### src/rtl/controlador_interrupciones_pkg.sv
// Shared constants for the interrupt controller: E/S register offsets,
// FSM state encoding, interrupt code width and the ESTADO register packing.
package controlador_interrupciones_pkg;

   localparam int ANCHO_CODIGO = 3;
   localparam logic [ANCHO_CODIGO-1:0] CODIGO_NINGUNA = 3'b000;

   // Register offsets inside the 4-register E/S window
   localparam logic [1:0] OFF_MASCARA    = 2'd0;
   localparam logic [1:0] OFF_PENDIENTES = 2'd1;
   localparam logic [1:0] OFF_ESTADO     = 2'd2;
   localparam logic [1:0] OFF_FIN        = 2'd3;

   // FSM state encoding
   localparam logic [1:0] REPOSO      = 2'd0;
   localparam logic [1:0] PRESENTANDO = 2'd1;
   localparam logic [1:0] SERVICIO    = 2'd2;

   // ESTADO layout: [7] presentando, [6] en_servicio, [2:0] code being handled
   function automatic logic [7:0] empaquetar_estado(input logic [1:0]              estado,
                                                    input logic [ANCHO_CODIGO-1:0] codigo);
      return {(estado == PRESENTANDO), (estado == SERVICIO), 3'b000, codigo};
   endfunction

endpackage

### src/rtl/controlador_interrupciones_prioridad.sv
// Fixed-priority encoder: bit 0 is the most urgent request. Produces the
// interrupt code (index + 1) and a valid flag; code 000 means "none".
module codificador_prioridad
   import controlador_interrupciones_pkg::*;
(
   input  logic [6:0]              i_solicitudes,
   output logic [ANCHO_CODIGO-1:0] o_codigo,
   output logic                    o_valido
);

   // Scan from the least urgent line down so the lowest index wins
   always_comb begin
      o_codigo = CODIGO_NINGUNA;
      o_valido = 1'b0;
      for (int k = 6; k >= 0; k--) begin
         if (i_solicitudes[k]) begin
            o_codigo = ANCHO_CODIGO'(k + 1);
            o_valido = 1'b1;
         end
      end
   end

endmodule

### src/rtl/controlador_interrupciones.sv
// Interrupt controller on the requesting side of the CPU interrupt interface.
// Synchronises seven request lines, keeps mask/pending registers behind a
// small E/S window and presents one code at a time to the datapath.
//
// Handshake: a nonzero `interrupciones` is the request (valid). It stays
// stable until the control unit pulses `ack` for one cycle (ready); the
// accepted source is then in service and no other code is offered until the
// service routine writes the FIN register (end-of-interrupt).
module controlador_interrupciones
   import controlador_interrupciones_pkg::*;
#(
   parameter int         N_FUENTES = 7,
   parameter logic [6:0] DIR_BASE  = 7'h00
) (
   input  logic                    clk,
   input  logic                    reset,
   input  logic [N_FUENTES-1:0]    irq,
   input  logic                    ack,
   input  logic                    es_activar,
   input  logic                    es_escribir,
   input  logic [6:0]              es_direccion,
   input  logic [7:0]              es_dato_in,
   output logic [7:0]              es_dato_out,
   output logic [ANCHO_CODIGO-1:0] interrupciones
);

   logic [N_FUENTES-1:0]    r_sync1;
   logic [N_FUENTES-1:0]    r_sync2;
   logic [N_FUENTES-1:0]    r_sync3;
   logic [N_FUENTES-1:0]    r_pendientes;
   logic [7:0]              r_mascara;
   logic [1:0]              r_estado;
   logic [ANCHO_CODIGO-1:0] r_codigo;
   logic [ANCHO_CODIGO-1:0] r_interrupciones;

   logic                    w_en_ventana;
   logic [1:0]              w_offset;
   logic                    w_escritura;
   logic                    w_lectura;
   logic                    w_eoi;
   logic                    w_ack_valido;
   logic [N_FUENTES-1:0]    w_flancos;
   logic [N_FUENTES-1:0]    w_w1c;
   logic [N_FUENTES-1:0]    w_borrar_ack;
   logic [N_FUENTES-1:0]    w_solicitudes;
   logic [ANCHO_CODIGO-1:0] w_cand_codigo;
   logic                    w_cand_valido;
   logic [7:0]              w_estado_reg;

   // Address decode: the window is selected by the upper five address bits
   assign w_en_ventana = (es_direccion[6:2] == DIR_BASE[6:2]);
   assign w_offset     = es_direccion[1:0];
   assign w_escritura  = es_activar & es_escribir & w_en_ventana;
   assign w_lectura    = es_activar & ~es_escribir & w_en_ventana;
   assign w_eoi        = w_escritura & (w_offset == OFF_FIN);

   // Only the presented source may be acknowledged; stale acks are dropped
   assign w_ack_valido = ack & (r_estado == PRESENTANDO);
   assign w_borrar_ack = w_ack_valido ? (N_FUENTES'(1) << (r_codigo - 3'd1))
                                      : '0;

   // A request is a 0->1 transition seen after synchronisation
   assign w_flancos = r_sync2 & ~r_sync3;
   assign w_w1c     = (w_escritura && (w_offset == OFF_PENDIENTES))
                      ? es_dato_in[N_FUENTES-1:0] : '0;

   // Candidates need their own enable and the global enable (mask bit 7)
   assign w_solicitudes = r_pendientes & r_mascara[N_FUENTES-1:0]
                          & {N_FUENTES{r_mascara[7]}};

   codificador_prioridad u_prioridad (
      .i_solicitudes (w_solicitudes),
      .o_codigo      (w_cand_codigo),
      .o_valido      (w_cand_valido)
   );

   assign w_estado_reg   = empaquetar_estado(r_estado, r_codigo);
   assign interrupciones = r_interrupciones;

   // Two-flop synchroniser plus a third flop for rising-edge detection
   always_ff @(posedge clk or negedge reset) begin
      if (!reset) begin
         r_sync1 <= '0;
         r_sync2 <= '0;
         r_sync3 <= '0;
      end else begin
         r_sync1 <= irq;
         r_sync2 <= r_sync1;
         r_sync3 <= r_sync2;
      end
   end

   // Pending bits: a new edge wins over both W1C and the ack clear
   always_ff @(posedge clk or negedge reset) begin
      if (!reset) begin
         r_pendientes <= '0;
      end else begin
         r_pendientes <= (r_pendientes & ~w_w1c & ~w_borrar_ack) | w_flancos;
      end
   end

   // Mask register, written through offset 0
   always_ff @(posedge clk or negedge reset) begin
      if (!reset) begin
         r_mascara <= 8'h00;
      end else if (w_escritura && (w_offset == OFF_MASCARA)) begin
         r_mascara <= es_dato_in;
      end
   end

   // Presentation FSM with registered code output; no nesting of services
   always_ff @(posedge clk or negedge reset) begin
      if (!reset) begin
         r_estado         <= REPOSO;
         r_codigo         <= CODIGO_NINGUNA;
         r_interrupciones <= CODIGO_NINGUNA;
      end else begin
         case (r_estado)
            REPOSO: begin
               if (w_cand_valido) begin
                  r_estado         <= PRESENTANDO;
                  r_codigo         <= w_cand_codigo;
                  r_interrupciones <= w_cand_codigo;
               end
            end
            PRESENTANDO: begin
               // Code is frozen here: new requests or mask edits do not move it
               if (ack) begin
                  r_estado         <= SERVICIO;
                  r_interrupciones <= CODIGO_NINGUNA;
               end
            end
            SERVICIO: begin
               if (w_eoi) begin
                  r_estado <= REPOSO;
                  r_codigo <= CODIGO_NINGUNA;
               end
            end
            default: begin
               r_estado         <= REPOSO;
               r_codigo         <= CODIGO_NINGUNA;
               r_interrupciones <= CODIGO_NINGUNA;
            end
         endcase
      end
   end

   // Combinational read mux; anything outside a valid read returns 00
   always_comb begin
      es_dato_out = 8'h00;
      if (w_lectura) begin
         case (w_offset)
            OFF_MASCARA:    es_dato_out = r_mascara;
            OFF_PENDIENTES: es_dato_out = {1'b0, r_pendientes};
            OFF_ESTADO:     es_dato_out = w_estado_reg;
            default:        es_dato_out = 8'h00;
         endcase
      end
   end

endmodule
### config.mk
export PLATFORM = asap7
export DESIGN_NAME = controlador_interrupciones
export DESIGN_NICKNAME = d
export VERILOG_FILES = /design/src/rtl/controlador_interrupciones_pkg.sv /design/src/rtl/controlador_interrupciones_prioridad.sv /design/src/rtl/controlador_interrupciones.sv
export SDC_FILE = /design/constraint.sdc
export NUM_CORES = 1
export LEC_CHECK = 0
export ABC_AREA = 1
export BUFFER_PORTS_ARGS = -buffer_cell BUFx2_ASAP7_75t_R
export CORE_MARGIN = 1
export CORE_UTILIZATION = 60
export CORNER = TC
export DETAILED_ROUTE_END_ITERATION = 12
export PLACE_DENSITY = 0.83
export SKIP_CTS_REPAIR_TIMING = 1
export SLEW_MARGIN = 10
export SYNTH_ARGS = -nofsm -noshare
export SYNTH_HDL_FRONTEND = slang
export SYNTH_SLANG_ARGS = --single-unit
### constraint.sdc
# times in ps, capacitances in fF
create_clock -name clk -period 370 [get_ports clk]
set_clock_uncertainty 20 [all_clocks]
set_input_delay 37 -clock clk [delete_from_list [all_inputs] [get_ports clk]]
set_output_delay 37 -clock clk [all_outputs]
set_load 1 [all_outputs]
==> out/summary.txt, run 1 <==
Run status - complete, no violations
DRT Pass-1 Iters - 4
Max Fanout on Critical Path - 4
Setup slack, reg-to-reg - 88 ps
Pre-CTS setup slack - 89.2 ps
Area after DPL - 38.4 um^2
Most used cell, CP - INVx1
Main combinational cell family by area after synthesis - simple AND/OR/NAND/NOR gates
Tightest Hold Check Type - input port to async pin
Register area share after synthesis - 50.9%
CTS tree - built
Mapped Avg Cell Area - 0.156 um^2
Area delta synth->final - 27.7%
Setup violators final - 0
LEAKAGE - 28.1 nW
Worst rel slew slack - 36.4%
Total core area - 53.5 um^2
Initial Utilization - 61.2%
Top cell type's share of synthesized area - 50.9%
Placed cells - 342
1st-iter DRT viols - 66
Post-layout min period - 326 ps
Post-DP HPWL - 420 um
Setup ws final - 44.4 ps
Port Buffers - 37
Worst skew pair latency - 55 ps
XOR/XNOR share of the synthesized area - 0%
Yosys warns - 1
Antenna viol nets, final - 0
RR Startpoint - r_mascara[7]
Synth area leader - DFFASRHQNx1
Vias post-DR - 2229
Io pins - 38
Layout Cells excl Fill - 389
Grt total ovfl - 0
Arr. time, crit path - 269 ps
Vias per cell - 5.73
Slowest stage cell, crit path - DFFASRHQNx1
Clock sink count - 44
Critical path type - register to output port
Startpoint Class - register
VDD IR max - 0.00209 V
Pwr dens - 8360 nW/um^2
Number of global-route vias before repair - 1961
Nets@finish - 362
GR Util All Layers - 8.04%
Synth Flop Type - DFFASRHQNx1
Wire per inst - 1.49 um
Most frequent cells in the layout - 82 x BUFx2, 44 x DFFASRHQNx1, 44 x TIEHIx1
Final setup TNS - 0 ps
Period utilisation layout - 88.0%
CP max stage delay - 80 ps
Clock transition at the registers of the reported paths - 38 ps
Least-Margin Pin Slew - 203 ps
Post-synthesis simple-gate area fraction - 24.0%
Die ar. - 88.1 um^2
Die Height - 9.39 um
Slew Viols, Final - 0
Seq cells post-synth - 44
Mapped cell area - 32.7 um^2
Cell variety after synth - 25
Setup crit start - r_estado[1]
# DRC - 0
Worst endpoint required time - 313 ps
CTS Buf Count - 5
Achievable frequency - 3070 MHz
Diodes inserted - 0
Die width - 9.39 um
Compound-gate portion of the synthesized area - 17.2%
RSZ-0062 raised after global routing - no
Adder-cell area share of the yosys netlist - 0%
WL final - 579 um
Post-Syn Instances - 210
Top post-synthesis cells by area - DFFASRHQNx1 51%, OAI22x1 6.7%, INVx1 5.7%, NOR2x1 5.6%, NOR2x2 3.6%
MaxCap Viol Count - 0
Share of cells above drive strength 1 - 33.7%
Most common cell after layout, fill and taps aside - BUFx2
Clock Path Buffers - 2
CTS Root Buffer Type - BUFx2
Routability congestion estimate from global placement - 0.536
Largest net degree at the start of global routing - 45
Row count - 27
H-tree Lvls - 2
Async SR Flop Fraction - 100%
Post-layout instance area - 41.8 um^2
Final Hold Fails - 0
First-pass GRT wire length - 889 um
Critical-path cell list - INVx1 > NOR2x2 > INVx1 > OAI22x1 > AND2x2 > BUFx2
CP endpoint kind - output port
stage by stage:
stage	total power [mW]	util, %	hold slack, ps
global placement	0.285	71.7	22.4
floorplan	0.265	-	-4.16
CTS	0.344	72.7	-46.0
global route	0.362	78.1	2.57
detailed placement	0.287	71.7	22.5
finish	0.350	78.1	0.655
Yosys cell counts (2+ instances only):
library cell	instances
OR4x1	4
OAI22x1	15
OA21x2	5
AND3x1	11
DFFASRHQNx1	44
OAI21x1	9
NAND2x1	13
AOI21x1	3
NOR2x1	21
INVx1	43
AO21x1	12
AND2x2	5
AO21x2	2
BUFx12f	2
NOR3x2	4
NOR2x2	8
cell type report:
class                   count  area (um^2)
clock buffers               5        0.365
flip-flops and latches     44         16.7
fillers                   275         11.7
inverters                  44         1.94
multi-input cells         118         13.5
repair buffers             78         5.70
clock inverters             2        0.146
tie cells                  44         1.92
well taps                  54         1.57
power by group:
part	internal, mW	switching (mW)
registers	0.143	0.0221
clock network	0.0162	0.0441
logic	0.0515	0.0730
total	0.210	0.139
logic make-up after synthesis:
group                  after synthesis
AND/OR/NAND/NOR                     70
AO/OA/AOI/OAI                       48
buffers and inverters               47
flip-flops                          44
other                                1
registers in the layout, indices dropped and copies added (netlist names):
signal / flops
interrupciones: 3
r_codigo: 3
r_estado: 2
r_mascara: 8
r_pendientes: 7
r_sync1: 7
r_sync2: 7
r_sync3: 7
worst max-delay path: cells and delay by family, from the launching register on:
kind | cells | cell delay, ps
AO/OA/AOI/OAI | 1 | 17
buffers and inverters | 3 | 71
flip-flops | 1 | 80
AND/OR/NAND/NOR | 2 | 45
layer usage:
layer  part of all wire (%)  vias up  GRT usage, %  wire [um]
M4                       11       18          2.61         61
M6                        0        0             0          0
M5                      1.9        0          2.58         11
M7                        0        -             0          0
M2                       35     1206          18.3        200
M3                       53      133          16.0        306
M1                        -      872             -          -
worst paths after layout:
path / depth (start not counted) / end
worst min register to register: 1 / r_sync2[4]
worst max register to register: 7 / r_codigo[1]
max in group asynchronous: 2 / r_sync3[3]
min in group clk: 4 / r_pendientes[6]
worst max-delay path: 6 / es_dato_out[7]
worst min-delay path: 2 / r_mascara[7]
Power figures use the tool's default switching activity.
==> run 2: changes to the inputs <==
--- a/config.mk
+++ b/config.mk
@@ -8,10 +8,10 @@
 export ABC_AREA = 1
 export BUFFER_PORTS_ARGS = -buffer_cell BUFx2_ASAP7_75t_R
 export CORE_MARGIN = 1
-export CORE_UTILIZATION = 60
+export CORE_UTILIZATION = 52
 export CORNER = TC
 export DETAILED_ROUTE_END_ITERATION = 12
-export PLACE_DENSITY = 0.83
+export PLACE_DENSITY = 0.76
 export SKIP_CTS_REPAIR_TIMING = 1
 export SLEW_MARGIN = 10
 export SYNTH_ARGS = -nofsm -noshare
==> constraint.sdc (replaced) <==
# times in ps, capacitances in fF
create_clock -name clk -period 265 [get_ports clk]
set_clock_uncertainty 20 [all_clocks]
set_input_delay 26.5 -clock clk [delete_from_list [all_inputs] [get_ports clk]]
set_output_delay 26.5 -clock clk [all_outputs]
set_load 1 [all_outputs]
==> run 2 against run 1 <==
The flow now finishes with violations (negative hold slack, negative setup slack); via count up 9.5%; global-route usage down 0.38 points; wire length up 13%; critical path depth unchanged; non-clock buffer count up 45; utilization down 3.2 points; worst setup slack worse by 71 ps; clock power up 65%; highest routed layer unchanged.
==> out/summary.txt, run 2 (same netlist as run 1, synthesis figures left out) <==
Run status - finished with violations (was complete, no violations)
Violated checks - negative hold slack, negative setup slack
Most common cell after layout, fill and taps aside - BUFx2 (unchanged)
Diodes inserted - 0 (unchanged)
WL final - 656 um (was 579 um)
1st-iter DRT viols - 49 (was 66)
Critical path type - register to output port (unchanged)
Worst r2r dst - interrupciones[2] (was r_codigo[1])
CTS Root Buffer Type - BUFx2 (unchanged)
Post-layout min period - 292 ps
Setup slack, reg-to-reg - -2 ps (was 88 ps)
Setup ws final - -26.6 ps (was 44.4 ps)
Final Hold Fails - 6 (was 0)
Top reg by flops - r_mascara (unchanged)
Worst R2R Path Depth - 7 (unchanged)
Wire per inst - 1.50 um (was 1.49 um)
Period utilisation layout - 110%
Number of global-route vias before repair - 2116 (was 1961)
Area after DPL - 39.4 um^2 (was 38.4 um^2)
Largest net degree at the start of global routing - 45 (unchanged)
Initial Utilization - 53.0% (was 61.2%)
CP endpoint kind - output port (unchanged)
Startpoint Class - register (unchanged)
Utilization after layout - 74.9% (was 78.1%)
Port Buffers - 37 (unchanged)
Die width - 9.94 um (was 9.39 um)
Vias post-DR - 2440 (was 2229)
Die ar. - 98.7 um^2 (was 88.1 um^2)
Row count - 29 (was 27)
Worst rel slew slack - 41.4% (was 36.4%)
Fillers - 300 (was 275)
Setup crit start - r_estado[0] (was r_estado[1])
Post-layout instance area - 46.2 um^2 (was 41.8 um^2)
LEAKAGE - 35.7 nW (was 28.1 nW)
Layout Cells excl Fill - 438 (was 389)
Die Height - 9.94 um (was 9.39 um)
Least-Margin Pin Slew - 187 ps (was 203 ps)
DRT Pass-1 Iters - 2 (was 4)
NetSw - 0.211 mW (was 0.139 mW)
Slew Viols, Final - 0 (unchanged)
Tightest Hold Check Type - input port to async pin (unchanged)
Clock Path Buffers - 2 (unchanged)
Combinational share of power - 42.0% (was 35.6%)
Nets@finish - 407 (was 362)
Achievable frequency - 3430 MHz
RR Startpoint - r_mascara[7] (unchanged)
Max Fanout on Critical Path - 3 (was 4)
Pwr dens - 12000 nW/um^2 (was 8360 nW/um^2)
Switching fraction of total power - 37.9% (was 39.8%)
Share of cells above drive strength 1 - 43.4% (was 33.7%)
GR Util All Layers - 7.66% (was 8.04%)
Setup violators final - 3 (was 0)
Seq pwr share - 40.1% (was 47.2%)
Grt total ovfl - 0 (unchanged)
Total core area - 61.7 um^2 (was 53.5 um^2)
RSZ-0062 raised after global routing - yes (was no)
Largest register FFs - 8 (unchanged)
Arr. time, crit path - 245 ps (was 269 ps)
Antenna viol nets, final - 0 (unchanged)
Worst endpoint required time - 219 ps (was 313 ps)
Vias per cell - 5.57 (was 5.73)
VDD IR max - 0.00320 V (was 0.00209 V)
Worst skew pair latency - 56 ps (was 55 ps)
Io pins - 38 (unchanged)
Hold Slack - -0.484 ps (was 0.655 ps)
P_int - 0.345 mW (was 0.210 mW)
CTS Buf Count - 5 (unchanged)
MaxCap Viol Count - 0 (unchanged)
Routability congestion estimate from global placement - 0.596 (was 0.536)
Area delta synth->final - 41.1% (was 27.7%)
Most frequent cells in the layout - 94 x BUFx2, 44 x DFFASRHQNx1, 44 x TIEHIx1 (was 82 x BUFx2, 44 x DFFASRHQNx1, 44 x TIEHIx1)
CTS tree - built (unchanged)
Post-DP HPWL - 452 um (was 420 um)
H-tree Lvls - 2 (unchanged)
Clock share of power - 17.9% (was 17.2%)
# DRC - 0 (unchanged)
Placed cells - 355 (was 342)
Clock transition at the registers of the reported paths - 38 ps (about the same)
Clock sink count - 44 (unchanged)
First-pass GRT wire length - 960 um (was 889 um)
[run 2: cell type report]
class                           instances  area, um^2  share of cell area [%]
Sequential cell                        44        16.7                    36.1
Multi-Input combinational cell        118        13.6                    29.5
Timing Repair Buffer                  123        9.64                    20.9
Inverter                               44        2.01                    4.35
Tie cell                               44        1.92                    4.16
Tap cell                               58        1.69                    3.66
Clock buffer                            6       0.569                    1.23
Clock inverter                          1      0.0875                   0.189
[run 2: power groups by stage]
stage	Clock [mW]	Sequential, mW	Combinational [mW]
2_1_floorplan	0	0.229	0.141
3_3_place_gp	0	0.236	0.171
3_5_place_dp	0	0.237	0.173
4_1_cts	0.0999	0.231	0.173
5_1_grt	0.105	0.224	0.244
6_report	0.0994	0.223	0.233
[run 2: how the worst max path moves through the flow]
| stage | to | slack, ps | cells past startpoint |
|---|---|---|---|
| global route | es_dato_out[6] | -35 | 6 |
| global placement | r_codigo[1] | 4 | 7 |
| finish | es_dato_out[6] | -27 | 6 |
| floorplan | r_codigo[1] | 13 | 7 |
| detailed placement | r_codigo[2] | 2 | 7 |
| CTS | es_dato_out[7] | -58 | 6 |
[run 2: metrics by stage]
stage / worst slack, ps / power, mW / setup TNS, ps
finish: -26.6 / 0.556 / -54.4
global route: -34.7 / 0.574 / -91.2
CTS: -57.5 / 0.504 / -127
detailed placement: 2.46 / 0.410 / 0
global placement: 3.89 / 0.408 / 0
floorplan: 13.3 / 0.370 / 0
[run 2: worst max-delay path, stage by stage, from the launching register on]
cell and delay, ps:
DFFASRHQNx1 82, INVx1 24, NOR2x1 16, INVx2 14
NOR2x1 11, OA21x2 27, BUFx3 18
[run 2: routing by layer]
metal / vias to the layer above / routed length (um) / track usage [%]
M7: - / 0 / 0
M6: 0 / 0 / 0
M5: 0 / 20 / 2.16
M4: 20 / 59 / 2.69
M3: 128 / 341 / 16.4
M2: 1331 / 233 / 16.0
M1: 961 / - / -
==> run 3: changes to the inputs <==
--- a/config.mk
+++ b/config.mk
@@ -5,13 +5,12 @@
 export SDC_FILE = /design/constraint.sdc
 export NUM_CORES = 1
 export LEC_CHECK = 0
-export ABC_AREA = 1
 export BUFFER_PORTS_ARGS = -buffer_cell BUFx2_ASAP7_75t_R
 export CORE_MARGIN = 1
-export CORE_UTILIZATION = 52
+export CORE_UTILIZATION = 51
 export CORNER = TC
 export DETAILED_ROUTE_END_ITERATION = 12
-export PLACE_DENSITY = 0.76
+export PLACE_DENSITY = 0.75
 export SKIP_CTS_REPAIR_TIMING = 1
 export SLEW_MARGIN = 10
 export SYNTH_ARGS = -nofsm -noshare
==> run 3 against run 2 <==
The run still ends with negative hold slack, negative setup slack unresolved; global-route usage up 0.099 points; clock power is 0.5% higher; fmax rose by 0.60%; wire length decreased by 1.8%; die area fell by 3.7%; synthesized area down 6.5%; total power shrank 9.7%; combinational power is 19% lower.
==> out/summary.txt, run 3 <==
Run status - finished with violations (unchanged)
Violated checks - negative hold slack, negative setup slack (unchanged)
Die ar. - 95.1 um^2 (was 98.7 um^2)
Vias post-DR - 2518 (was 2440)
Fillers - 317 (was 300)
Area after DPL - 37.5 um^2 (was 39.4 um^2)
Slew Viols, Final - 0 (unchanged)
1st-iter DRT viols - 53 (was 49)
Achievable frequency - 3450 MHz (was 3430 MHz)
Reg area - 16.7 um^2 (unchanged)
Most common cell after layout, fill and taps aside - BUFx2 (unchanged)
GR Util All Layers - 7.76% (was 7.66%)
CP max stage delay - 81 ps (was 82 ps)
CP endpoint kind - output port (unchanged)
Worst endpoint required time - 219 ps (about the same)
Least-Margin Pin Slew - 181 ps (was 187 ps)
Pwr dens - 11400 nW/um^2 (was 12000 nW/um^2)
Post-layout instance area - 44.0 um^2 (was 46.2 um^2)
Seq cells post-synth - 44 (unchanged)
Post-Syn Instances - 204 (was 210)
LEAKAGE - 34.9 nW (was 35.7 nW)
Async SR Flop Fraction - 100% (unchanged)
RR Startpoint - r_estado[0] (was r_mascara[7])
Total core area - 58.4 um^2 (was 61.7 um^2)
Top post-synthesis cells by area - DFFASRHQNx1 54%, INVx1 6.3%, OA21x2 3.7%, OA211x2 3.0%, OAI21x1 3.0% (was DFFASRHQNx1 51%, OAI22x1 6.7%, INVx1 5.7%, NOR2x1 5.6%, NOR2x2 3.6%)
Clock share of power - 19.9% (was 17.9%)
Placed cells - 347 (was 355)
Worst r2r dst - r_codigo[2] (was interrupciones[2])
Combinational share of power - 37.7% (was 42.0%)
Grt total ovfl - 0 (unchanged)
Row count - 28 (was 29)
Arr. time, crit path - 243 ps (was 245 ps)
Clock Path Buffers - 2 (unchanged)
Post-layout min period - 290 ps (was 292 ps)
Number of global-route vias before repair - 2181 (was 2116)
Cell variety after synth - 29 (was 25)
Startpoint Class - register (unchanged)
Post-synth top cells - 44 x DFFASRHQNx1, 44 x INVx1, 11 x OA21x2 (was 44 x DFFASRHQNx1, 43 x INVx1, 21 x NOR2x1)
Wire per inst - 1.50 um (about the same)
Slowest stage cell, crit path - DFFASRHQNx1 (unchanged)
Number of cells on the critical path - 4 (was 6)
Mapped Avg Cell Area - 0.150 um^2 (was 0.156 um^2)
Routability congestion estimate from global placement - 0.584 (was 0.596)
Io pins - 38 (unchanged)
# DRC - 0 (unchanged)
Setup crit start - r_estado[0] (unchanged)
Most frequent cells in the layout - 93 x BUFx2, 44 x DFFASRHQNx1, 44 x TIEHIx1 (was 94 x BUFx2, 44 x DFFASRHQNx1, 44 x TIEHIx1)
Final setup TNS - -95.5 ps (was -54.4 ps)
Port Buffers - 37 (unchanged)
Worst path buffer plus inverter count - 1 (was 3)
Worst rel slew slack - 43.4% (was 41.4%)
Antenna viol nets, final - 0 (unchanged)
Setup ws final - -24.9 ps (was -26.6 ps)
Die width - 9.75 um (was 9.94 um)
CP top delay family - flip-flops (unchanged)
RSZ-0062 raised after global routing - yes (unchanged)
Diodes inserted - 0 (unchanged)
Setup violators final - 8 (was 3)
Layout Cells excl Fill - 428 (was 438)
VDD IR max - 0.00299 V (was 0.00320 V)
Area delta synth->final - 43.6% (was 41.1%)
Vias per cell - 5.88 (was 5.57)
Die Height - 9.75 um (was 9.94 um)
Clock sink count - 44 (unchanged)
NetSw - 0.167 mW (was 0.211 mW)
Setup slack, reg-to-reg - -6 ps (was -2 ps)
Seq pwr share - 42.4% (was 40.1%)
MaxCap Viol Count - 0 (unchanged)
CTS tree - built (unchanged)
Clock transition at the registers of the reported paths - 40 ps (was 38 ps)
Top cell type's share of synthesized area - 54.5% (was 50.9%)
H-tree Lvls - 2 (unchanged)
P_int - 0.334 mW (was 0.345 mW)
CTS Root Buffer Type - BUFx2 (unchanged)
Critical path type - register to output port (unchanged)
Period utilisation layout - 109% (was 110%)
Critical-path cell list - AND2x4 > OA211x2 > OA21x2 > BUFx3 (was INVx1 > NOR2x1 > INVx2 > NOR2x1 > OA21x2 > BUFx3)
Tightest Hold Check Type - input port to async pin (unchanged)
Synth area leader - DFFASRHQNx1 (unchanged)
Post-DP HPWL - 458 um (was 452 um)
Worst R2R Path Depth - 5 (was 7)
Yosys warns - 1 (unchanged)
Max Fanout on Critical Path - 3 (unchanged)
Largest net degree at the start of global routing - 45 (unchanged)
Largest register FFs - 8 (unchanged)
WL final - 644 um (was 656 um)
Initial Utilization - 52.5% (was 53.0%)
Multi-input logic area - 11.3 um^2 (was 13.6 um^2)
DRT Pass-1 Iters - 4 (was 2)
Mapped cell area - 30.6 um^2 (was 32.7 um^2)
Share of cells above drive strength 1 - 46.0% (was 43.4%)
Switching fraction of total power - 33.3% (was 37.9%)
First-pass GRT wire length - 958 um (was 960 um)
Final Hold Fails - 23 (was 6)
Worst skew pair latency - 56 ps (about the same)
Register area share after synthesis - 54.5% (was 50.9%)
CTS Buf Count - 5 (unchanged)
Synth Flop Type - DFFASRHQNx1 (unchanged)
Top reg by flops - r_mascara (unchanged)
Hold Slack - -5.49 ps (was -0.484 ps)
Nets@finish - 399 (was 407)
[run 3: changes by cell type after synthesis, moves of 7 or more]
cell	before	now
AND3x1	11	4
AO32x1	0	7
NOR2x1	21	3
NOR2x2	8	0
OA211x2	0	8
OAI22x1	15	3
OR3x1	0	10
[run 3: worst reg2reg max path, delay by kind of cell, from the launching register on]
family / cells / stage delay, ps
compound gates: 3 / 116
buf+inv: 1 / 29
flops: 1 / 81
simple gates: 1 / 22
[run 3: worst max path at each step]
stage	end	slack, ps
final	es_dato_out[6]	-25
after global placement	r_mascara[0]	-4
after global routing	es_dato_out[6]	-30
after detailed placement	r_mascara[3]	-7
after floorplan	interrupciones[2]	9
after CTS	es_dato_out[6]	-41
[run 3: cells by family (layout without fill, tap and decap cells)]
kind of cell	count (synthesis)	count (layout)	synth area share, %
AOI/OAI and AO/OA	57	57	21.7
buffers and inverters	52	177	8.57
and+or+nand+nor	50	50	15.2
DFF	44	44	54.5
other	1	44	0.143
[run 3: layer usage]
layer	up-vias	track usage, %	wire length (um)
M4	36	3.04	63
M7	-	0	0
M2	1351	16.4	220
M3	149	15.5	328
M6	0	0	0
M5	0	3.03	31
M1	982	-	-
[run 3: layout make-up]
class	instances	area share [%]
flip-flops and latches	44	37.9
clock inverters	1	0.199
clock buffers	6	1.29
repair buffers	126	22.3
well taps	56	3.71
multi-input cells	107	25.8
inverters	44	4.44
tie cells	44	4.38
[run 3: power by group through the flow]
stage	clock network [mW]	logic [mW]	registers, mW
after floorplan	0	0.104	0.220
after global placement	0	0.140	0.220
after detailed placement	0	0.141	0.221
after CTS	0.100	0.141	0.215
after global routing	0.105	0.198	0.214
final	0.0999	0.189	0.212
[run 3: metrics by stage]
stage / power (mW) / util (%) / setup WS, ps
after floorplan: 0.325 / - / 8.81
after global placement: 0.360 / 64.3 / -4.32
final: 0.501 / 75.3 / -24.9
after CTS: 0.457 / 65.4 / -41.0
after global routing: 0.517 / 75.3 / -29.8
after detailed placement: 0.362 / 64.3 / -6.60
